`src/rtl/bfly_r2_pipe_pkg.sv`:
```
// Shared definitions for the radix-2 butterfly: mode encodings plus the
// rounding, halving and saturation helpers used on the wide accumulator.
package bfly_r2_pipe_pkg;

  typedef enum logic {
    BF_DIT = 1'b0,
    BF_DIF = 1'b1
  } bf_mode_e;

  // Wide enough for any DW+TW+2 intermediate when DW,TW <= 22.
  localparam int ACC_W = 48;
  typedef logic signed [ACC_W-1:0] acc_t;

  function automatic acc_t round_shift(input acc_t v, input int frac);
    acc_t half;
    half = acc_t'(1) <<< (frac - 1);
    return (v + half) >>> frac;
  endfunction

  function automatic acc_t half_up(input acc_t v);
    return (v + acc_t'(1)) >>> 1;
  endfunction

  function automatic acc_t sat_hi(input int dw);
    return (acc_t'(1) <<< (dw - 1)) - acc_t'(1);
  endfunction

  // The negative limit is ~hi, i.e. -2^(dw-1).
  function automatic logic is_sat(input acc_t v, input int dw);
    acc_t hi;
    hi = sat_hi(dw);
    return (v > hi) || (v < ~hi);
  endfunction

  function automatic acc_t saturate(input acc_t v, input int dw);
    acc_t hi;
    hi = sat_hi(dw);
    if (v > hi) return hi;
    if (v < ~hi) return ~hi;
    return v;
  endfunction

endpackage

```
`src/rtl/bfly_r2_pipe_cmul.sv`:
```
// Complex multiplier: registers the four partial products (stage 2) and
// presents the combined, rounded product for the stage-3 register.
module cmul_pipe
  import bfly_r2_pipe_pkg::*;
#(
  parameter int PW    = 17,
  parameter int TW    = 16,
  parameter int TFRAC = 14
) (
  input  logic                 clk,
  input  logic                 rst_n,
  input  logic                 en_i,
  input  logic signed [PW-1:0] p_re_i,
  input  logic signed [PW-1:0] p_im_i,
  input  logic signed [TW-1:0] w_re_i,
  input  logic signed [TW-1:0] w_im_i,
  output acc_t                 re_o,
  output acc_t                 im_o
);

  localparam int MW = PW + TW;

  logic signed [MW-1:0] rr_q, ii_q, ri_q, ir_q;
  logic signed [MW-1:0] rr_d, ii_d, ri_d, ir_d;

  always_comb begin
    rr_d = MW'(p_re_i) * MW'(w_re_i);
    ii_d = MW'(p_im_i) * MW'(w_im_i);
    ri_d = MW'(p_re_i) * MW'(w_im_i);
    ir_d = MW'(p_im_i) * MW'(w_re_i);
  end

  always_ff @(posedge clk or negedge rst_n) begin
    if (!rst_n) begin
      rr_q <= '0;
      ii_q <= '0;
      ri_q <= '0;
      ir_q <= '0;
    end else if (en_i) begin
      rr_q <= rr_d;
      ii_q <= ii_d;
      ri_q <= ri_d;
      ir_q <= ir_d;
    end
  end

  assign re_o = round_shift(acc_t'(rr_q) - acc_t'(ii_q), TFRAC);
  assign im_o = round_shift(acc_t'(ri_q) + acc_t'(ir_q), TFRAC);

endmodule

```
`src/rtl/bfly_r2_pipe.sv`:
```
// Three-stage radix-2 butterfly (DIT or DIF per sample) with a global
// stall: every stage holds while the output is valid and not accepted.
module bfly_r2_pipe
  import bfly_r2_pipe_pkg::*;
#(
  parameter int DW    = 16,
  parameter int TW    = 16,
  parameter int TFRAC = 14
) (
  input  logic                 clk,
  input  logic                 rst_n,
  input  logic                 in_valid,
  output logic                 in_ready,
  input  logic                 mode,
  input  logic                 scale,
  input  logic signed [DW-1:0] a_re,
  input  logic signed [DW-1:0] a_im,
  input  logic signed [DW-1:0] b_re,
  input  logic signed [DW-1:0] b_im,
  input  logic signed [TW-1:0] w_re,
  input  logic signed [TW-1:0] w_im,
  output logic                 out_valid,
  input  logic                 out_ready,
  output logic signed [DW-1:0] x_re,
  output logic signed [DW-1:0] x_im,
  output logic signed [DW-1:0] y_re,
  output logic signed [DW-1:0] y_im,
  output logic                 ovf,
  output logic                 ovf_sticky,
  input  logic                 ovf_clr
);

  localparam int PW = DW + 1;

  // Handshake: a sample transfers on in_valid & in_ready, a result on
  // out_valid & out_ready; in_ready is simply "the pipeline is not stalled".
  logic stall, adv;
  assign stall    = out_valid & ~out_ready;
  assign adv      = ~stall;
  assign in_ready = adv;

  // Stage 1: base operand (A or A+B) and multiplier operand (B or A-B).
  logic                 v1_q, scale1_q;
  bf_mode_e             mode1_q;
  logic signed [PW-1:0] xb_re1_q, xb_im1_q, p_re1_q, p_im1_q;
  logic signed [PW-1:0] xb_re1_d, xb_im1_d, p_re1_d, p_im1_d;
  logic signed [TW-1:0] w_re1_q, w_im1_q;

  always_comb begin
    xb_re1_d = PW'(a_re);
    xb_im1_d = PW'(a_im);
    p_re1_d  = PW'(b_re);
    p_im1_d  = PW'(b_im);
    if (bf_mode_e'(mode) == BF_DIF) begin
      xb_re1_d = PW'(a_re) + PW'(b_re);
      xb_im1_d = PW'(a_im) + PW'(b_im);
      p_re1_d  = PW'(a_re) - PW'(b_re);
      p_im1_d  = PW'(a_im) - PW'(b_im);
    end
  end

  always_ff @(posedge clk or negedge rst_n) begin
    if (!rst_n) begin
      v1_q     <= 1'b0;
      mode1_q  <= BF_DIT;
      scale1_q <= 1'b0;
      xb_re1_q <= '0;
      xb_im1_q <= '0;
      p_re1_q  <= '0;
      p_im1_q  <= '0;
      w_re1_q  <= '0;
      w_im1_q  <= '0;
    end else if (adv) begin
      v1_q     <= in_valid;
      mode1_q  <= bf_mode_e'(mode);
      scale1_q <= scale;
      xb_re1_q <= xb_re1_d;
      xb_im1_q <= xb_im1_d;
      p_re1_q  <= p_re1_d;
      p_im1_q  <= p_im1_d;
      w_re1_q  <= w_re;
      w_im1_q  <= w_im;
    end
  end

  // Stage 2: products live in the multiplier; side data travels alongside.
  logic                 v2_q, scale2_q;
  bf_mode_e             mode2_q;
  logic signed [PW-1:0] xb_re2_q, xb_im2_q;
  acc_t                 prod_re, prod_im;

  cmul_pipe #(.PW(PW), .TW(TW), .TFRAC(TFRAC)) u_cmul (
    .clk    (clk),
    .rst_n  (rst_n),
    .en_i   (adv),
    .p_re_i (p_re1_q),
    .p_im_i (p_im1_q),
    .w_re_i (w_re1_q),
    .w_im_i (w_im1_q),
    .re_o   (prod_re),
    .im_o   (prod_im)
  );

  always_ff @(posedge clk or negedge rst_n) begin
    if (!rst_n) begin
      v2_q     <= 1'b0;
      mode2_q  <= BF_DIT;
      scale2_q <= 1'b0;
      xb_re2_q <= '0;
      xb_im2_q <= '0;
    end else if (adv) begin
      v2_q     <= v1_q;
      mode2_q  <= mode1_q;
      scale2_q <= scale1_q;
      xb_re2_q <= xb_re1_q;
      xb_im2_q <= xb_im1_q;
    end
  end

  // Stage 3: combine at full width, optional halving, then saturate.
  acc_t                 pre [4];
  logic signed [DW-1:0] res_d [4];
  logic signed [DW-1:0] res_q [4];
  acc_t                 sat_v;
  logic                 any_sat, ovf_d, out_valid_q, ovf_q, ovf_sticky_q, ovf_sticky_d;

  always_comb begin
    pre[0] = acc_t'(xb_re2_q);
    pre[1] = acc_t'(xb_im2_q);
    pre[2] = prod_re;
    pre[3] = prod_im;
    if (mode2_q == BF_DIT) begin
      pre[0] = acc_t'(xb_re2_q) + prod_re;
      pre[1] = acc_t'(xb_im2_q) + prod_im;
      pre[2] = acc_t'(xb_re2_q) - prod_re;
      pre[3] = acc_t'(xb_im2_q) - prod_im;
    end
    any_sat = 1'b0;
    sat_v   = '0;
    for (int k = 0; k < 4; k++) begin
      if (scale2_q) pre[k] = half_up(pre[k]);
      any_sat  = any_sat | is_sat(pre[k], DW);
      sat_v    = saturate(pre[k], DW);
      res_d[k] = sat_v[DW-1:0];
    end
    ovf_d        = v2_q & any_sat;
    ovf_sticky_d = (ovf_sticky_q & ~ovf_clr) | (adv & ovf_d);
  end

  always_ff @(posedge clk or negedge rst_n) begin
    if (!rst_n) begin
      out_valid_q  <= 1'b0;
      ovf_q        <= 1'b0;
      ovf_sticky_q <= 1'b0;
      for (int k = 0; k < 4; k++) res_q[k] <= '0;
    end else begin
      ovf_sticky_q <= ovf_sticky_d;
      if (adv) begin
        out_valid_q <= v2_q;
        ovf_q       <= ovf_d;
        for (int k = 0; k < 4; k++) res_q[k] <= res_d[k];
      end
    end
  end

  assign out_valid  = out_valid_q;
  assign ovf        = ovf_q;
  assign ovf_sticky = ovf_sticky_q;
  assign x_re       = res_q[0];
  assign x_im       = res_q[1];
  assign y_re       = res_q[2];
  assign y_im       = res_q[3];

endmodule

```
`config.mk`:
```
export PLATFORM = ihp-sg13g2
export DESIGN_NAME = bfly_r2_pipe
export DESIGN_NICKNAME = d
export VERILOG_FILES = /design/src/rtl/bfly_r2_pipe_pkg.sv /design/src/rtl/bfly_r2_pipe_cmul.sv /design/src/rtl/bfly_r2_pipe.sv
export SDC_FILE = /design/constraint.sdc
export NUM_CORES = 2
export LEC_CHECK = 0
export ABC_CLOCK_PERIOD_IN_PS = 4470
export BUFFER_PORTS_ARGS = -buffer_cell sg13g2_buf_2
export CORE_MARGIN = 22
export CORE_UTILIZATION = 40
export DETAILED_ROUTE_END_ITERATION = 7
export PLACE_DENSITY = 0.54
export SYNTH_ARGS = -nofsm -noshare
export SYNTH_HDL_FRONTEND = slang
export SYNTH_SLANG_ARGS = --single-unit
```
`constraint.sdc`:
```
create_clock -name clk -period 4.47 [get_ports clk]
set_input_delay 0.447 -clock clk [delete_from_list [all_inputs] [get_ports clk]]
set_output_delay 0.447 -clock clk [all_outputs]
set_load 0.005 [all_outputs]
```
==> run_results.csv <==
group,metric,value,unit
timing,setup_viol,93,
timing,whs,0.277,ns
floorplan,dieHeight,640,um
drt,num_vias,92902,
yosys,syn_avg_cell_area,10.9,um^2
worst_setup_path,critPathMostFrequentCell,"buf_1",
timing,worst_pin_slew,0.574,ns
worst_setup_path,required,4.67,ns
layout,syn2layout_area_growth,21.5,%
worst_setup_path,start_kind,"flip-flop",
yosys,yosys-top-cells-area,"xnor2_1 21%, dfrbpq_1 12%, nand2_1 11%",
layout,final_nets,16332,
timing,slew_headroom,77.1,%
worst_setup_path,critical_path_buf_inv_count,38,
floorplan,dieWidth,640,um
floorplan,io-pin-count,171,
drt,drcViolationCount,0,
drt,via_per_inst,5.72,
yosys,synthMuxAreaShare,1.28,%
drt,wl_per_cell,24.5,um
placed_design,dp_hpwl,340000,um
worst_setup_path,slowest_delay,0.19,ns
grt,grt_overflow,0,
yosys,synth_warnings,1,
timing,drv_slew,0,
cts,cts_max_path_buffers,3,
drt,drtIter0Drc,5431,
yosys,synth_comb_area_leader,"simple AND/OR/NAND/NOR gates",
grt,grt_pass1_vias,86389,
layout,drive_above_1_share,7.64,%
placed_design,io_buffer_count,170,
timing,drv_fanout,0,
yosys,yosys-top-cells-count,"2215 x nand2_1, 2016 x xnor2_1, 1455 x o21ai_1",
timing,worst_slack,-0.778,ns
cts,htree_levels,3,
yosys,syn-cell-area,142000,um^2
worst_setup_path,crit_slowest_cell,"xnor2_1",
drt,antenna_left,0,
worst_setup_path,worstSetupPathType,"flip-flop to flip-flop",
yosys,synth-main-ff-cell,"dfrbpq_1",
yosys,synth_most_common_cell,"nand2_1",
timing,finalHoldViolCount,0,
worst_setup_path,arrival,5.45,ns
outcome,violations,"setup timing",
yosys,synth_seq_cells,339,
floorplan,start_util,40.2,%
floorplan,tapCellCount,0,
floorplan,core,353000,um^2
timing,rsz0062_at_grt,"true",
grt,grt_first_pass_wirelength,591000,um
floorplan,rows,157,
worst_setup_path,cp_max_fo,6,
worst_setup_path,cp_top_family,"buffers and inverters",
grt,antenna_found_initial,2,
yosys,syn_inst,12997,
yosys,synth_nets,13100,
cts,clk_latency,0.33,ns
worst_hold_path,hold_path.class,"primary input to flip-flop",
timing,fin_skew,0.0219,ns
placed_design,gp_congestion,0.510,
timing,period_needed,5.25,ns
drt,routed_wl,398000,um
yosys,ys_types,39,
cts,cts_buffers,53,
grt,grt_max_degree,9,
cts,root_buffer,"buf_16",
flow_run,cap_violations,0,
grt,track_usage,12.0,%
yosys,synth_simple_gate_area_share,29.7,%
yosys,synth_top_cell_area_share,20.6,%
outcome,status,"complete, but fails checks",
timing,period_share,117,%
yosys,ys_seq_area_share,11.7,%
cts,cts.sinks,339,
yosys,synth_compound_area_share,19.4,%
yosys,yosys.area.top_type,"xnor2_1",
worst_setup_path,cp-end-kind,"flip-flop",
yosys,yosys.area_share.xor_xnor,27.4,%
layout,fillers,22386,
drt,dr.pass1.iters,6,
cts,cts_tree,"built",
cts,cts_hold_buf,0,
cts,clkTransAtPathRegs,0.03,ns
timing,fmax,191,MHz
floorplan,die-area,409000,um^2
[worst paths after layout]
path | from | end | slack (ns) | cells past startpoint
max reg2reg | p_re1_q[4] | u_cmul.rr_q[14] | -0.78 | 55
min in group asynchronous | rst_n | u_cmul.ri_q[1] | 0.63 | 2
max in group asynchronous | rst_n | u_cmul.ir_q[22] | 2.84 | 5
min | w_im[15] | w_im1_q[15] | 0.28 | 3
max | p_re1_q[4] | u_cmul.rr_q[14] | -0.78 | 55
min reg2reg | y_im[2] | y_im[2] | 0.28 | 2
[layout make-up]
class                           instances  area (um^2)  area share [%]
Clock buffer                           60         2660            1.54
Clock inverter                          3         18.1          0.0105
Inverter                              404         2210            1.28
Multi-Input combinational cell      10824       112000            64.8
Antenna cell                            3         16.3         0.00947
Sequential cell                       339        16700            9.67
Timing Repair Buffer                 4607        39100            22.7
[cell usage in the layout (no fill, tap or decap), types with 205 or more instances in the layout]
master / n
buf_1: 3786
nand2_1: 2140
xnor2_1: 2016
o21ai_1: 1455
nor2_1: 1082
a21oi_1: 756
xor2_1: 665
buf_2: 529
inv_1: 402
and2_1: 390
or2_1: 327
nand2b_1: 322
dfrbpq_1: 307
a21o_1: 241
buf_8: 208
nand3_1: 205
[per-stage QoR]
step | worst slack (ns) | instances | utilization (%) | cell area [um^2] | setup TNS (ns)
2_1_floorplan | 0.00504 | 12997 | - | 142000 | 0
3_3_place_gp | -0.701 | 15707 | 46.1 | 163000 | -34.82
3_5_place_dp | -0.883 | 15707 | 46.1 | 163000 | -41.27
4_1_cts | -0.645 | 16048 | 47.8 | 169000 | -17.90
5_1_grt | -1.07 | 16237 | 48.8 | 172000 | -58.25
6_report | -0.778 | 16240 | 48.8 | 172000 | -25.77
[worst min-delay path, stage by stage]
cell,delay (ns)
buf_2,0.06
nand2_1,0.03
o21ai_1,0.04
[flip-flops by register name (all words and copies together) (netlist names), 17 cells and up]
register / flops
xb_im2_q: 17
u_cmul.ii_q: 33
u_cmul.rr_q: 33
xb_im1_q: 17
p_re1_q: 17
u_cmul.ri_q: 33
xb_re2_q: 17
xb_re1_q: 17
p_im1_q: 17
u_cmul.ir_q: 33
[routing by layer]
metal | routed length (um) | global-route usage, %
Metal5 | 720 | 0.0354
Metal2 | 198000 | 29.1
Metal3 | 170000 | 18.9
Metal4 | 29400 | 1.07
[kinds of logic after synthesis]
kind of cell,after synthesis
AOI/OAI and AO/OA,2831
and+or+nand+nor,5212
buffers and inverters,1834
DFF,339
xor gates and xnor gates,2681
muxes,100
[repair_timing]
| action | 4_1_cts | 5_1_grt |
|---|---|---|
| setup buffers | 280 | 280 |
| gates resized for setup | 217 | 409 |
| hold endpoints to repair | 0 | 0 |
| pin swaps | 230 | 429 |
| setup endpoints to repair | 97 | 118 |
Power is not shown: default switching activity piles up to over one toggle a cycle in this logic, so the estimate is an artifact.
